`src/rtl/control_multicycle_pkg.sv`:
```
// mips_pkg: opcode constants, FSM state encodings and datapath mux codes
// shared by the multicycle controller, its output decoder and the datapath.
package mips_pkg;

  localparam logic [5:0] OP_RTYPE = 6'b000000;
  localparam logic [5:0] OP_LW    = 6'b100011;
  localparam logic [5:0] OP_SW    = 6'b101011;
  localparam logic [5:0] OP_BEQ   = 6'b000100;
  localparam logic [5:0] OP_BNE   = 6'b000101;
  localparam logic [5:0] OP_ADDI  = 6'b001000;
  localparam logic [5:0] OP_J     = 6'b000010;

  typedef enum logic [3:0] {
    S_FETCH  = 4'd0,
    S_DECODE = 4'd1,
    S_MEMADR = 4'd2,
    S_MEMRD  = 4'd3,
    S_MEMWB  = 4'd4,
    S_MEMWR  = 4'd5,
    S_EXEC   = 4'd6,
    S_ALUWB  = 4'd7,
    S_BRANCH = 4'd8,
    S_ADDIEX = 4'd9,
    S_ADDIWB = 4'd10,
    S_JUMP   = 4'd11
  } state_t;

  localparam logic [1:0] ALUOP_ADD   = 2'b00;
  localparam logic [1:0] ALUOP_SUB   = 2'b01;
  localparam logic [1:0] ALUOP_FUNCT = 2'b10;

  localparam logic [1:0] ALUSRCB_RT    = 2'b00;
  localparam logic [1:0] ALUSRCB_FOUR  = 2'b01;
  localparam logic [1:0] ALUSRCB_IMM   = 2'b10;
  localparam logic [1:0] ALUSRCB_IMMSH = 2'b11;

  localparam logic [1:0] PCSRC_ALU    = 2'b00;
  localparam logic [1:0] PCSRC_ALUOUT = 2'b01;
  localparam logic [1:0] PCSRC_JUMP   = 2'b10;

  // Both lw and sw share the MEMADR address-computation step.
  function automatic logic is_mem_op(input logic [5:0] op);
    return (op == OP_LW) || (op == OP_SW);
  endfunction

endpackage

```
`src/rtl/control_multicycle_if.sv`:
```
// Controller <-> datapath bundle. master = controller (drives control
// strobes), slave = datapath (drives opcode, zero flag, memory ready).
interface control_multicycle_if;
  logic [5:0] opcode;
  logic       zero;
  logic       mem_ready;
  logic       pcwrite;
  logic       pcwritecond;
  logic       pc_en;
  logic       iord;
  logic       memread;
  logic       memwrite;
  logic       irwrite;
  logic       memtoreg;
  logic       regdst;
  logic       regwrite;
  logic       alusrca;
  logic [1:0] alusrcb;
  logic [1:0] aluop;
  logic [1:0] pcsource;
  logic       branch_ne;
  logic       instr_done;
  logic       illegal_op;
  logic [3:0] state;

  modport master (
    input  opcode, zero, mem_ready,
    output pcwrite, pcwritecond, pc_en, iord, memread, memwrite, irwrite,
           memtoreg, regdst, regwrite, alusrca, alusrcb, aluop, pcsource,
           branch_ne, instr_done, illegal_op, state
  );

  modport slave (
    output opcode, zero, mem_ready,
    input  pcwrite, pcwritecond, pc_en, iord, memread, memwrite, irwrite,
           memtoreg, regdst, regwrite, alusrca, alusrcb, aluop, pcsource,
           branch_ne, instr_done, illegal_op, state
  );
endinterface

```
`src/rtl/control_multicycle_outdecode.sv`:
```
// mc_outdecode: combinational state (+opcode, mem_ready, zero) to datapath
// control strobes. All outputs are held at 0 while i_rst_n is low so an
// in-flight memory access is abandoned in the same cycle reset asserts.
// Optional JUMP decoding is enabled by CONTROL_MC_JUMP_EN.
module mc_outdecode
  import mips_pkg::*;
(
  input  state_t     i_state,
  input  logic       i_rst_n,
  input  logic [5:0] i_opcode,
  input  logic       i_mem_ready,
  input  logic       i_zero,
  output logic       o_pcwrite,
  output logic       o_pcwritecond,
  output logic       o_pc_en,
  output logic       o_iord,
  output logic       o_memread,
  output logic       o_memwrite,
  output logic       o_irwrite,
  output logic       o_memtoreg,
  output logic       o_regdst,
  output logic       o_regwrite,
  output logic       o_alusrca,
  output logic [1:0] o_alusrcb,
  output logic [1:0] o_aluop,
  output logic [1:0] o_pcsource,
  output logic       o_branch_ne,
  output logic       o_instr_done,
  output logic       o_illegal_op,
  output logic [3:0] o_state
);

  // Moore decode of the current state; unlisted strobes stay at 0.
  always_comb begin
    o_pcwrite     = 1'b0;
    o_pcwritecond = 1'b0;
    o_pc_en       = 1'b0;
    o_iord        = 1'b0;
    o_memread     = 1'b0;
    o_memwrite    = 1'b0;
    o_irwrite     = 1'b0;
    o_memtoreg    = 1'b0;
    o_regdst      = 1'b0;
    o_regwrite    = 1'b0;
    o_alusrca     = 1'b0;
    o_alusrcb     = ALUSRCB_RT;
    o_aluop       = ALUOP_ADD;
    o_pcsource    = PCSRC_ALU;
    o_branch_ne   = 1'b0;
    o_instr_done  = 1'b0;
    o_illegal_op  = 1'b0;
    o_state       = 4'd0;
    if (i_rst_n) begin
      o_state = i_state;
      case (i_state)
        S_FETCH: begin
          o_memread = 1'b1;
          o_alusrcb = ALUSRCB_FOUR;
          o_irwrite = i_mem_ready;
          o_pcwrite = i_mem_ready;
        end
        S_DECODE: begin
          o_alusrcb = ALUSRCB_IMMSH;
          case (i_opcode)
            OP_LW, OP_SW, OP_RTYPE, OP_BEQ, OP_BNE, OP_ADDI: ;
`ifdef CONTROL_MC_JUMP_EN
            OP_J: ;
`else
            OP_J: begin
              o_illegal_op = 1'b1;
              o_instr_done = 1'b1;
            end
`endif
            default: begin
              o_illegal_op = 1'b1;
              o_instr_done = 1'b1;
            end
          endcase
        end
        S_MEMADR: begin
          o_alusrca = 1'b1;
          o_alusrcb = ALUSRCB_IMM;
        end
        S_MEMRD: begin
          o_memread = 1'b1;
          o_iord    = 1'b1;
        end
        S_MEMWB: begin
          o_regwrite   = 1'b1;
          o_memtoreg   = 1'b1;
          o_instr_done = 1'b1;
        end
        S_MEMWR: begin
          o_memwrite   = 1'b1;
          o_iord       = 1'b1;
          o_instr_done = i_mem_ready;
        end
        S_EXEC: begin
          o_alusrca = 1'b1;
          o_alusrcb = ALUSRCB_RT;
          o_aluop   = ALUOP_FUNCT;
        end
        S_ALUWB: begin
          o_regwrite   = 1'b1;
          o_regdst     = 1'b1;
          o_instr_done = 1'b1;
        end
        S_BRANCH: begin
          o_alusrca     = 1'b1;
          o_alusrcb     = ALUSRCB_RT;
          o_aluop       = ALUOP_SUB;
          o_pcwritecond = 1'b1;
          o_pcsource    = PCSRC_ALUOUT;
          o_branch_ne   = (i_opcode == OP_BNE);
          o_instr_done  = 1'b1;
        end
        S_ADDIEX: begin
          o_alusrca = 1'b1;
          o_alusrcb = ALUSRCB_IMM;
          o_aluop   = ALUOP_ADD;
        end
        S_ADDIWB: begin
          o_regwrite   = 1'b1;
          o_instr_done = 1'b1;
        end
`ifdef CONTROL_MC_JUMP_EN
        S_JUMP: begin
          o_pcwrite    = 1'b1;
          o_pcsource   = PCSRC_JUMP;
          o_instr_done = 1'b1;
        end
`else
        S_JUMP: ;
`endif
        default: ;
      endcase
      // bne inverts the sense of the zero flag.
      o_pc_en = o_pcwrite | (o_pcwritecond & (i_zero ^ o_branch_ne));
    end
  end

endmodule

```
`src/rtl/control_multicycle.sv`:
```
// control_multicycle: Moore FSM sequencing the shared multicycle MIPS
// datapath through fetch/decode/execute/mem/writeback.
//   state  | meaning
//   FETCH  | read instruction at PC, PC+4; wait for memory ready
//   DECODE | branch target into ALUOut, dispatch on opcode
//   MEMADR | base + imm address for lw/sw
//   MEMRD  | data read at ALUOut; wait for memory ready
//   MEMWB  | MDR -> rt
//   MEMWR  | data write at ALUOut; wait for memory ready
//   EXEC   | R-type ALU op
//   ALUWB  | ALUOut -> rd
//   BRANCH | compare rs/rt, conditional PC load from ALUOut
//   ADDIEX | rs + imm
//   ADDIWB | ALUOut -> rt
//   JUMP   | PC <- jump target (only with CONTROL_MC_JUMP_EN)
// MEM_HANDSHAKE=0 treats memory as always ready.
module control_multicycle
  import mips_pkg::*;
#(
  parameter bit MEM_HANDSHAKE = 1'b1
) (
  input  logic                        clk,
  input  logic                        rst_n,
  control_multicycle_if.master        bus
);

  state_t r_state;
  state_t w_next;
  logic   w_mem_ready;

  assign w_mem_ready = MEM_HANDSHAKE ? bus.mem_ready : 1'b1;

  // State register with synchronous active-low reset.
  always_ff @(posedge clk) begin
    if (!rst_n) r_state <= S_FETCH;
    else        r_state <= w_next;
  end

  // Next-state selection; unknown codes fall back to FETCH.
  always_comb begin
    w_next = S_FETCH;
    case (r_state)
      S_FETCH:  w_next = w_mem_ready ? S_DECODE : S_FETCH;
      S_DECODE: begin
        case (bus.opcode)
          OP_LW, OP_SW:   w_next = S_MEMADR;
          OP_RTYPE:       w_next = S_EXEC;
          OP_BEQ, OP_BNE: w_next = S_BRANCH;
          OP_ADDI:        w_next = S_ADDIEX;
`ifdef CONTROL_MC_JUMP_EN
          OP_J:           w_next = S_JUMP;
`else
          OP_J:           w_next = S_FETCH;
`endif
          default:        w_next = S_FETCH;
        endcase
      end
      S_MEMADR: w_next = (bus.opcode == OP_LW) ? S_MEMRD : S_MEMWR;
      S_MEMRD:  w_next = w_mem_ready ? S_MEMWB : S_MEMRD;
      S_MEMWB:  w_next = S_FETCH;
      S_MEMWR:  w_next = w_mem_ready ? S_FETCH : S_MEMWR;
      S_EXEC:   w_next = S_ALUWB;
      S_ALUWB:  w_next = S_FETCH;
      S_BRANCH: w_next = S_FETCH;
      S_ADDIEX: w_next = S_ADDIWB;
      S_ADDIWB: w_next = S_FETCH;
      S_JUMP:   w_next = S_FETCH;
      default:  w_next = S_FETCH;
    endcase
  end

  mc_outdecode u_outdecode (
    .i_state       (r_state),
    .i_rst_n       (rst_n),
    .i_opcode      (bus.opcode),
    .i_mem_ready   (w_mem_ready),
    .i_zero        (bus.zero),
    .o_pcwrite     (bus.pcwrite),
    .o_pcwritecond (bus.pcwritecond),
    .o_pc_en       (bus.pc_en),
    .o_iord        (bus.iord),
    .o_memread     (bus.memread),
    .o_memwrite    (bus.memwrite),
    .o_irwrite     (bus.irwrite),
    .o_memtoreg    (bus.memtoreg),
    .o_regdst      (bus.regdst),
    .o_regwrite    (bus.regwrite),
    .o_alusrca     (bus.alusrca),
    .o_alusrcb     (bus.alusrcb),
    .o_aluop       (bus.aluop),
    .o_pcsource    (bus.pcsource),
    .o_branch_ne   (bus.branch_ne),
    .o_instr_done  (bus.instr_done),
    .o_illegal_op  (bus.illegal_op),
    .o_state       (bus.state)
  );

endmodule
```
`src/flat_wrapper.sv`:
```
// flat-port wrapper written by rule: the top's interface ports become plain ports
module control_multicycle_flat import mips_pkg::*;
#(
  parameter bit MEM_HANDSHAKE = 1'b1
)
  (clk, rst_n, bus_opcode, bus_zero, bus_mem_ready, bus_pcwrite, bus_pcwritecond, bus_pc_en, bus_iord, bus_memread, bus_memwrite, bus_irwrite, bus_memtoreg, bus_regdst, bus_regwrite, bus_alusrca, bus_alusrcb, bus_aluop, bus_pcsource, bus_branch_ne, bus_instr_done, bus_illegal_op, bus_state);
  control_multicycle_if bus_i ();
  input  logic clk;
  input  logic rst_n;
  input wire logic [$bits(bus_i.opcode)-1:0] bus_opcode;
  input wire logic [$bits(bus_i.zero)-1:0] bus_zero;
  input wire logic [$bits(bus_i.mem_ready)-1:0] bus_mem_ready;
  output wire logic [$bits(bus_i.pcwrite)-1:0] bus_pcwrite;
  output wire logic [$bits(bus_i.pcwritecond)-1:0] bus_pcwritecond;
  output wire logic [$bits(bus_i.pc_en)-1:0] bus_pc_en;
  output wire logic [$bits(bus_i.iord)-1:0] bus_iord;
  output wire logic [$bits(bus_i.memread)-1:0] bus_memread;
  output wire logic [$bits(bus_i.memwrite)-1:0] bus_memwrite;
  output wire logic [$bits(bus_i.irwrite)-1:0] bus_irwrite;
  output wire logic [$bits(bus_i.memtoreg)-1:0] bus_memtoreg;
  output wire logic [$bits(bus_i.regdst)-1:0] bus_regdst;
  output wire logic [$bits(bus_i.regwrite)-1:0] bus_regwrite;
  output wire logic [$bits(bus_i.alusrca)-1:0] bus_alusrca;
  output wire logic [$bits(bus_i.alusrcb)-1:0] bus_alusrcb;
  output wire logic [$bits(bus_i.aluop)-1:0] bus_aluop;
  output wire logic [$bits(bus_i.pcsource)-1:0] bus_pcsource;
  output wire logic [$bits(bus_i.branch_ne)-1:0] bus_branch_ne;
  output wire logic [$bits(bus_i.instr_done)-1:0] bus_instr_done;
  output wire logic [$bits(bus_i.illegal_op)-1:0] bus_illegal_op;
  output wire logic [$bits(bus_i.state)-1:0] bus_state;
  assign bus_i.opcode = bus_opcode;
  assign bus_i.zero = bus_zero;
  assign bus_i.mem_ready = bus_mem_ready;
  assign bus_pcwrite = bus_i.pcwrite;
  assign bus_pcwritecond = bus_i.pcwritecond;
  assign bus_pc_en = bus_i.pc_en;
  assign bus_iord = bus_i.iord;
  assign bus_memread = bus_i.memread;
  assign bus_memwrite = bus_i.memwrite;
  assign bus_irwrite = bus_i.irwrite;
  assign bus_memtoreg = bus_i.memtoreg;
  assign bus_regdst = bus_i.regdst;
  assign bus_regwrite = bus_i.regwrite;
  assign bus_alusrca = bus_i.alusrca;
  assign bus_alusrcb = bus_i.alusrcb;
  assign bus_aluop = bus_i.aluop;
  assign bus_pcsource = bus_i.pcsource;
  assign bus_branch_ne = bus_i.branch_ne;
  assign bus_instr_done = bus_i.instr_done;
  assign bus_illegal_op = bus_i.illegal_op;
  assign bus_state = bus_i.state;
  control_multicycle #(.MEM_HANDSHAKE(MEM_HANDSHAKE)) u_core (.clk(clk), .rst_n(rst_n), .bus(bus_i));
endmodule
```
`config.mk`:
```
export PLATFORM = asap7
export DESIGN_NAME = control_multicycle_flat
export DESIGN_NICKNAME = d
export VERILOG_FILES = /design/src/rtl/control_multicycle_pkg.sv /design/src/rtl/control_multicycle_if.sv /design/src/rtl/control_multicycle_outdecode.sv /design/src/rtl/control_multicycle.sv /design/src/flat_wrapper.sv
export SDC_FILE = /design/constraint.sdc
export NUM_CORES = 1
export LEC_CHECK = 0
export ABC_AREA = 1
export BUFFER_PORTS_ARGS = -buffer_cell BUFx4_ASAP7_75t_R
export CAP_MARGIN = 20
export CORE_MARGIN = 1
export CORE_UTILIZATION = 31
export CORNER = WC
export CTS_CLUSTER_SIZE = 10
export DETAILED_ROUTE_END_ITERATION = 8
export GPL_TIMING_DRIVEN = 0
export MAX_ROUTING_LAYER = M5
export PLACE_DENSITY_LB_ADDON = 0.3
export REMOVE_ABC_BUFFERS = 1
export SYNTH_ARGS = -nofsm -noshare
export SYNTH_HDL_FRONTEND = slang
export SYNTH_SLANG_ARGS = --single-unit
```
`constraint.sdc`:
```
# times in ps, capacitances in fF
create_clock -name clk -period 265 [get_ports clk]
set_input_delay 13.25 -clock clk [delete_from_list [all_inputs] [get_ports clk]]
set_output_delay 13.25 -clock clk [all_outputs]
set_load 0.5 [all_outputs]
```
==> qor.txt, run 1 <==
CTS tree = done
CTS Sinks = 4
row count = 24
top cells by area, synth = NOR2x1 (18%), NAND2x1 (9.8%), DFFHQNx1 (8.7%), AOI21x1 (8.7%), OAI21x1 (7.8%)
worst reg2reg path startpoint = u_core.r_state[0]$_SDFF_PN0_
final setup skew = 1.94 ps
Arr. time, crit path = 364 ps
final hold vios = 0
Reg power frac = 25.7%
area of the core = 42.3 um^2
number of diodes = 0
vias in the first global route = 1122
post-synthesis simple-gate area fraction = 53.5%
cell-internal power = 39.7 uW
hold wc startpoint = bus_opcode[3]
Crit path max-delay family = flip-flops
fin crit share = 142%
unrepaired setup endpoints after global routing = true
Die W = 8.57 um
post-synth design cell area = 13.4 um^2
synthesized area per cell = 0.106 um^2
DRT iter0 DRCs = 3
post-place setup slack = -144 ps
M2 usage = 9.89%
Reg2Reg Setup Slack = -92 ps
Critical Path Source = u_core.r_state[1]$_SDFF_PN0_
Yosys top cell by area = NOR2x1
Clk pwr share = 22.6%
hold_buf cts = 0
top flop regs = u_core.r_state x4
cell count after synthesis = 126
CP bufs+invs = 2
commonest cells in the netlist = NOR2x1 (28), NAND2x1 (15), INVx1 (13)
Netlist cell types = 26
failing checks = setup timing
WS Path Type = flip-flop to primary output
maximum VDD drop = 0.000839 V
floorplan die area = 73.4 um^2
final worst setup slack = -112 ps
grt ovf = 0
M4 Usage GRT = 0.549%
largest register by flop count = u_core.r_state
final setup vio count = 27
Max Cap Viol = 0
logic gate share of total power = 51.6%
number of placed I/O pins = 34
Slew @ Worst Pin = 85.7 ps
layout cell share with drive strength beyond 1 = 56.8%
total number of vias = 1116
antenna viol nets, final = 0
top-count cell post-synth = NOR2x1
max reg flops = 4
critical path required time = 252 ps
synthesis-to-layout area growth = 56.5%
wire per inst = 1.22 um
Seq cells post-synth = 4
Critical Path, Cell by Cell = NAND2x2 -> INVx3 -> NAND3x2 -> OAI21x1 -> NOR2x2 -> NAND2x2 -> BUFx6f
PD cells = 2980 nW/um^2
post-synthesis compound-gate area fraction = 20.0%
CP dominant cell by count = NAND2x2
final WL = 282 um
post-synth top area share = 18.3%
Detail Placement HPWL = 225 um
sequential area share after synthesis = 8.71%
switching pwr = 22.3 uW
Hold Crit Class = primary input to flip-flop
post-layout min period = 377 ps
first-pass iteration count of the detailed router = 3
Final Max Slew Viols = 0
XOR/XNOR Fraction of Synth Area = 0%
largest net degree at the start of global routing = 11
Max FO, Critical Path = 5
buffers added on ports = 32
number of buffers created by CTS = 3
M3 GRT Util = 9.79%
Adder-Cell Fraction of Synth Area = 0%
crit path max-delay cell type = DFFHQNx2
Clock transition at path regs = 14 ps
nets = 195
worst-skew pair later-pin latency = 50 ps
Leakage Power = 362 nW
Slew headroom = 73.2%
post-layout util = 49.5%
initial core utilization = 31.6%
H-tree depth = 1
Main synth FF type = DFFHQNx1
critical path's largest stage delay = 124 ps
Die Y-Extent = 8.57 um
DRC = 0
largest family of logic cells by synthesized area = simple AND/OR/NAND/NOR gates
asr flop ratio synth = 0%
fmax = 2.65 GHz
Overall Global Routing Usage = 6.06%
number of synthesis warnings = 1
Sw Ratio = 35.8%
Root Buffer Master = BUFx2
gr busiest metal = M2
first-pass GRT wire length = 466 um
vias per cell = 4.83
startpoint types = flip-flop
Crit. End Element = primary output
outcome = finished with violations
placer congestion estimate = 0.526
Max clock buf depth = 2
## power groups by stage
stage | clock, mW | combinational, mW | sequential, mW
2_1_floorplan | 0 | 0.0152 | 0.0165
3_3_place_gp | 0 | 0.0250 | 0.0166
3_5_place_dp | 0 | 0.0252 | 0.0166
4_1_cts | 0.0143 | 0.0307 | 0.0160
5_1_grt | 0.0150 | 0.0337 | 0.0161
6_report | 0.0141 | 0.0322 | 0.0160
## kinds of logic (layout without fill, tap and decap cells)
logic type | count (synthesis) | count (layout)
AOI/OAI and AO/OA | 23 | 23
buffers and inverters | 31 | 88
DFF | 4 | 4
other | 1 | 1
and+or+nand+nor | 67 | 67
## cell type report
cell class	instances	area, um^2
Sequential cell	4	1.22
Fill cell	220	21.4
Inverter	22	1.22
Timing Repair Buffer	63	6.59
Multi-Input combinational cell	90	10.2
Tap cell	48	1.40
Clock buffer	3	0.219
Tie cell	1	0.0437
## tightest hold or removal path: stages
cell and delay [ps]:
BUFx4 38, OAI21x1 20, AOI21x1 13
## cell usage in the layout, fill, tap and decap left out
cell type / instances
NOR2x1: 24
BUFx4: 19
BUFx2: 16
NAND2x1: 13
BUFx6f: 13
INVx1: 11
AOI21x1: 10
BUFx3: 10
NAND2x2: 9
OAI21x1: 9
NOR2x2: 8
BUFx4f: 8
INVx3: 5
INVx2: 5
NAND3x1: 4
DFFHQNx2: 4
AND3x1: 2
AO21x1: 2
AND2x2: 2
AND2x6: 1
NAND3x2: 1
NOR3x1: 1
INVx4: 1
AOI211x1: 1
OR3x1: 1
OA211x2: 1
AND2x4: 1
TIELOx1: 1
## routing by layer
| metal | routed length, um | vias to the layer above | share of wire, % |
|---|---|---|---|
| M2 | 116 | 561 | 41 |
| M7 | 0 | - | 0 |
| M6 | 0 | 0 | 0 |
| M3 | 143 | 47 | 51 |
| M5 | 14 | 0 | 5.0 |
| M1 | - | 492 | - |
| M4 | 8 | 16 | 2.8 |
## path summary, 6_finish.rpt
kind,cells past startpoint,to
setup / recovery,7,bus_instr_done
hold / removal,3,u_core.r_state[2]$_SDFF_PN0_
setup reg to reg,8,u_core.r_state[2]$_SDFF_PN0_
hold reg to reg,4,u_core.r_state[0]$_SDFF_PN0_
## repair_timing
item                       CTS  global route
setup endpoints to repair   27            27
gates resized for setup     40            15
pin swaps                   18             9
setup buffers               22            10
cloned                       0             0
## per-stage QoR
step           setup TNS [ps]  std cells  power, mW  instance area (um^2)  hold WS [ps]
6_report                -2241        231     0.0623                  21.0          17.8
5_1_grt                 -2470        231     0.0648                  21.0          19.3
4_1_cts                 -2231        222     0.0611                  19.9          17.3
3_5_place_dp            -2105        197     0.0418                  16.9          71.5
3_3_place_gp            -2071        197     0.0416                  16.9          72.4
2_1_floorplan            -913        117     0.0317                  12.2          24.9
Power figures use the tool's default switching activity.
==> run 2: changes to the inputs <==
--- a/config.mk
+++ b/config.mk
@@ -9,7 +9,7 @@
 export BUFFER_PORTS_ARGS = -buffer_cell BUFx4_ASAP7_75t_R
 export CAP_MARGIN = 20
 export CORE_MARGIN = 1
-export CORE_UTILIZATION = 31
+export CORE_UTILIZATION = 33
 export CORNER = WC
 export CTS_CLUSTER_SIZE = 10
 export DETAILED_ROUTE_END_ITERATION = 8
==> run 2 against run 1 <==
Compared with the run above:
- the flow still finishes with violations (setup timing)
- flip-flop and latch count stayed put
- routed wire length is 1.8% higher
- via count is 1.2% lower
- critical path type unchanged
- largest power group unchanged
==> qor.txt, run 2 (synthesis gave the netlist of run 1 again) <==
outcome = finished with violations
failing checks = setup timing
Critical Path, Cell by Cell = BUFx2 -> BUFx6f -> BUFx2 -> NAND2x1 -> AOI21x1 -> BUFx4
Crit. path cell count = 6
final setup skew = 2.11 ps
Overall Global Routing Usage = 6.86%
CTS tree = done
number of diodes = 0
Clock transition at path regs = 14 ps
synthesis-to-layout area growth = 56.8%
critical path required time = 252 ps
grt ovf = 0
crit path capture = bus_alusrca
crit path max-delay cell type = DFFHQNx2
final hold vios = 0
critical path's largest stage delay = 124 ps
Hold Crit Class = primary input to flip-flop
post-layout util = 53.5%
Max Cap Viol = 0
maximum VDD drop = 0.00132 V
fmax = 2.63 GHz
Critical Path Source = u_core.r_state[1]$_SDFF_PN0_
initial core utilization = 34.1%
area of the core = 39.2 um^2
Worst R2R Path Depth = 8
commonest non-fill, non-tap cell in the layout = NOR2x1
Critical R2R Capture = u_core.r_state[0]$_SDFF_PN0_
setup_tns = -2308 ps
CP dominant cell by count = BUFx2
Slew headroom = 73.4%
unrepaired setup endpoints after global routing = true
Crit. End Element = primary output
Non-Filler Instances = 228
first-pass GRT wire length = 475 um
Root Buffer Master = BUFx2
Overall Power = 62.4 uW
gr busiest metal = M3
first-pass iteration count of the detailed router = 4
Reg2Reg Setup Slack = -92 ps
Final Max Slew Viols = 0
Detail Placement HPWL = 224 um
most frequent cells in the layout = NOR2x1 (23), BUFx4 (18), BUFx2 (16)
DRT iter0 DRCs = 1
nets = 194
Arr. time, crit path = 367 ps
vias in the first global route = 1163
post-place setup slack = -145 ps
final worst setup slack = -115 ps
final WL = 287 um
largest register by flop count = u_core.r_state
top flop regs = u_core.r_state x4
buffers added on ports = 32
wire per inst = 1.26 um
number of buffers created by CTS = 3
final setup vio count = 27
antenna viol nets, final = 0
Leakage Power = 363 nW
Slew @ Worst Pin = 85.1 ps
M4 Usage GRT = 0.242%
Max FO, Critical Path = 5
Crit path max-delay family = buffers and inverters
placed insts = 195
layout cell share with drive strength beyond 1 = 57.1%
floorplan die area = 70.0 um^2
placer congestion estimate = 0.498
fin crit share = 144%
M3 GRT Util = 11.4%
total number of vias = 1103
DRC = 0
startpoint types = flip-flop
PD cells = 2970 nW/um^2
CP bufs+invs = 4
M2 usage = 11.1%
Die W = 8.37 um
Die Y-Extent = 8.37 um
Max clock buf depth = 2
row count = 23
WS Path Type = flip-flop to primary output
post-layout min period = 380 ps
vias per cell = 4.84
number of placed I/O pins = 34
H-tree depth = 1
worst-skew pair later-pin latency = 50 ps
max reg flops = 4
CTS Sinks = 4
worst reg2reg path startpoint = u_core.r_state[1]$_SDFF_PN0_
hold_buf cts = 0
largest net degree at the start of global routing = 11
[run 2: how the worst min path moves through the flow]
stage / startpoint / to / cells after the start
global placement: bus_opcode[3] / u_core.r_state[2]$_SDFF_PN0_ / 3
finish: bus_opcode[3] / u_core.r_state[2]$_SDFF_PN0_ / 3
floorplan: rst_n / u_core.r_state[0]$_SDFF_PN0_ / 2
detailed placement: bus_opcode[3] / u_core.r_state[2]$_SDFF_PN0_ / 3
CTS: bus_opcode[3] / u_core.r_state[2]$_SDFF_PN0_ / 3
global route: bus_opcode[3] / u_core.r_state[2]$_SDFF_PN0_ / 3
[run 2: per-stage QoR]
stage / instance area (um^2) / hold WS (ps)
floorplan: 12.2 / 24.9
global placement: 16.8 / 71.9
detailed placement: 16.8 / 71.7
CTS: 20.1 / 17.3
global route: 21.0 / 19.6
finish: 21.0 / 17.0
[run 2: timing repair]
| item | CTS | global route |
|---|---|---|
| pin swaps | 16 | 7 |
| setup buffers | 24 | 6 |
| resized for setup | 45 | 13 |
| endpoints found under the setup margin | 27 | 27 |
[run 2: worst reg2reg max path, stage delays in order (launching register included)]
cell and delay [ps]:
DFFHQNx2 124, BUFx2 52, BUFx6f 28, NOR2x2 22
NAND2x2 21, BUFx2 36, OAI21x1 15, AOI21x1 18
AOI21x1 20
[run 2: cell type report]
| class | count | area (um^2) |
|---|---|---|
| fill | 215 | 18.3 |
| inverter | 22 | 1.24 |
| tap | 46 | 1.34 |
| sequential | 4 | 1.22 |
| timing repair buffer | 62 | 6.60 |
| multi-input combinational | 90 | 10.3 |
| tie | 1 | 0.0437 |
| clock buffer | 3 | 0.219 |
[run 2: power by group]
group,internal [mW],switching [mW],leakage (nW),total (mW)
clock,0.00884,0.00516,2.83,0.0140
sequential,0.0149,0.00101,12.4,0.0160
combinational,0.0160,0.0161,348,0.0324
[run 2: routing by layer]
| metal | vias to the layer above | routed length [um] |
|---|---|---|
| M2 | 551 | 111 |
| M6 | 0 | 0 |
| M1 | 490 | - |
| M3 | 46 | 147 |
| M7 | - | 0 |
| M4 | 16 | 12 |
| M5 | 0 | 16 |
==> run 3: changes to the inputs <==
--- a/config.mk
+++ b/config.mk
@@ -8,6 +8,7 @@
 export ABC_AREA = 1
 export BUFFER_PORTS_ARGS = -buffer_cell BUFx4_ASAP7_75t_R
 export CAP_MARGIN = 20
+export CORE_ASPECT_RATIO = 1.75
 export CORE_MARGIN = 1
 export CORE_UTILIZATION = 33
 export CORNER = WC
==> run 3 against run 2 <==
Compared with the run above:
- the run still ends with setup timing unresolved
- core utilization up 5.7 points
- clock power about the same
- sequential share of layout area down 0.46 points
- clock skew up 0.37 ps
- clock-buffer cell count unchanged
- final cell count up 11%
- first-iteration DRC count rose to 20 times the previous value
- setup slack better by 1.6 ps
- non-clock buffer count up 11
- routed wire length up 11%
- final area up 8.5%
- critical path type unchanged
- critical endpoint is now bus_instr_done
- largest power group unchanged
==> qor.txt, run 3 (synthesis gave the netlist of run 1 again) <==
outcome = finished with violations
failing checks = setup timing
Crit. End Element = primary output
Max FO, Critical Path = 4
grt ovf = 0
PD cells = 2910 nW/um^2
Root Buffer Master = BUFx2
buffers added on ports = 32
nets = 205
total number of vias = 1218
Critical Path Source = u_core.r_state[0]$_SDFF_PN0_
final setup vio count = 27
commonest non-fill, non-tap cell in the layout = NOR2x1
DRC = 0
Detail Placement HPWL = 234 um
Overall Global Routing Usage = 7.07%
wire per inst = 1.26 um
H-tree depth = 1
critical path required time = 252 ps
fin crit share = 143%
first-pass iteration count of the detailed router = 2
area of the core = 38.5 um^2
floorplan die area = 71.0 um^2
vias in the first global route = 1198
final setup skew = 2.48 ps
synthesis-to-layout area growth = 70.2%
CTS Sinks = 4
startpoint types = flip-flop
number of placed I/O pins = 34
final worst setup slack = -114 ps
Slew @ Worst Pin = 88.3 ps
Max clock buf depth = 2
Die W = 6.81 um
number of buffers created by CTS = 3
Crit path max-delay family = simple AND/OR/NAND/NOR gates
post-place setup slack = -142 ps
M4 Wirelength = 16 um
Slew headroom = 72.4%
largest net degree at the start of global routing = 11
worst-skew pair later-pin latency = 50 ps
row count = 30
post-layout min period = 379 ps
CP bufs+invs = 3
fill cell count = 196
crit path max-delay cell type = DFFHQNx2
first-pass GRT wire length = 499 um
unrepaired setup endpoints after global routing = true
M3 WL = 196 um
layout cell share with drive strength beyond 1 = 61.1%
Critical Path, Cell by Cell = BUFx3 -> BUFx6f -> NOR2x2 -> NAND2x2 -> NOR2x1 -> NAND3x1 -> NAND2x2 -> BUFx6f
WS Path Type = flip-flop to primary output
Hold Crit Class = primary input to flip-flop
number of diodes = 0
Clock transition at path regs = 15 ps
Arr. time, crit path = 365 ps
final hold vios = 0
final WL = 318 um
register area = 1.22 um^2
DRT iter0 DRCs = 20
placer congestion estimate = 0.500
Die Y-Extent = 10.4 um
critical path's largest stage delay = 109 ps
vias per cell = 4.81
final instance area = 22.8 um^2
M2 Routed Length = 92 um
fmax = 2.64 GHz
max reg flops = 4
most frequent cells in the layout = NOR2x1 (23), BUFx6f (20), BUFx2 (19)
antenna viol nets, final = 0
CTS tree = done
area of the multi-input gates = 10.4 um^2
maximum VDD drop = 0.00148 V
Max Cap Viol = 0
Leakage Power = 399 nW
hold wc startpoint = bus_opcode[3]
Area after DPL = 17.2 um^2
Final Max Slew Viols = 0
worst reg2reg path startpoint = u_core.r_state[0]$_SDFF_PN0_
top flop regs = u_core.r_state x4
initial core utilization = 34.8%
largest register by flop count = u_core.r_state
-- run 3: cell count changes in the layout (fill, tap and decap cells not counted), sizes merged --
cell and change:
BUF +11
-- run 3: worst register-to-register path, stage by stage (launching register included) --
cell and delay (ps):
DFFHQNx2 109, BUFx3 42, BUFx6f 27, NOR2x2 19
NAND2x2 17, BUFx3 29, BUFx6f 27, NOR2x1 19
NOR2x1 19, AOI21x1 20
-- run 3: cell type report --
cell class                 count  share of cell area, %
clock buffer                   3                  0.960
sequential                     4                   5.38
inverter                      22                   5.51
multi-input combinational     90                   45.8
timing repair buffer          73                   34.5
tie                            1                  0.192
tap                           60                   7.68
-- run 3: what timing repair did --
action / CTS / global route
pin swaps: 19 / 16
setup buffers: 31 / 10
gates resized for setup: 56 / 17
setup endpoints to repair: 27 / 27
hold buffers: 0 / 0
cloned: 0 / 0
-- run 3: report_power, final --
group	internal [mW]	switching, mW
clock	0.00885	0.00532
sequential	0.0149	0.000828
combinational	0.0184	0.0176
-- run 3: path summary, 6_finish.rpt --
path                            depth (start not counted)                            to  slack [ps]
worst max-delay path                                    8                bus_instr_done        -114
worst min-delay path                                    3  u_core.r_state[2]$_SDFF_PN0_          19
worst max register to register                          9  u_core.r_state[2]$_SDFF_PN0_         -87
worst min register to register                          5  u_core.r_state[2]$_SDFF_PN0_         190
-- run 3: metrics by stage --
step / instances / hold slack [ps] / util, % / TNS [ps] / power [mW]
5_1_grt: 253 / 19.9 / 59.2 / -2417 / 0.0688
3_3_place_gp: 209 / 72.7 / 44.8 / -2057 / 0.0416
2_1_floorplan: 117 / 24.9 / - / -913 / 0.0317
4_1_cts: 243 / 18.8 / 55.8 / -2035 / 0.0634
3_5_place_dp: 209 / 72.7 / 44.8 / -2113 / 0.0419
6_report: 253 / 19.2 / 59.2 / -2158 / 0.0664
-- run 3: layer usage --
layer / track usage, % / vias to the layer above / share of wire, %
M1: - / 512 / -
M2: 9.43 / 635 / 29
M3: 13.1 / 50 / 62
M4: 1.06 / 21 / 5.0
M5: 2.13 / 0 / 4.1
M6: - / 0 / 0
M7: - / - / 0
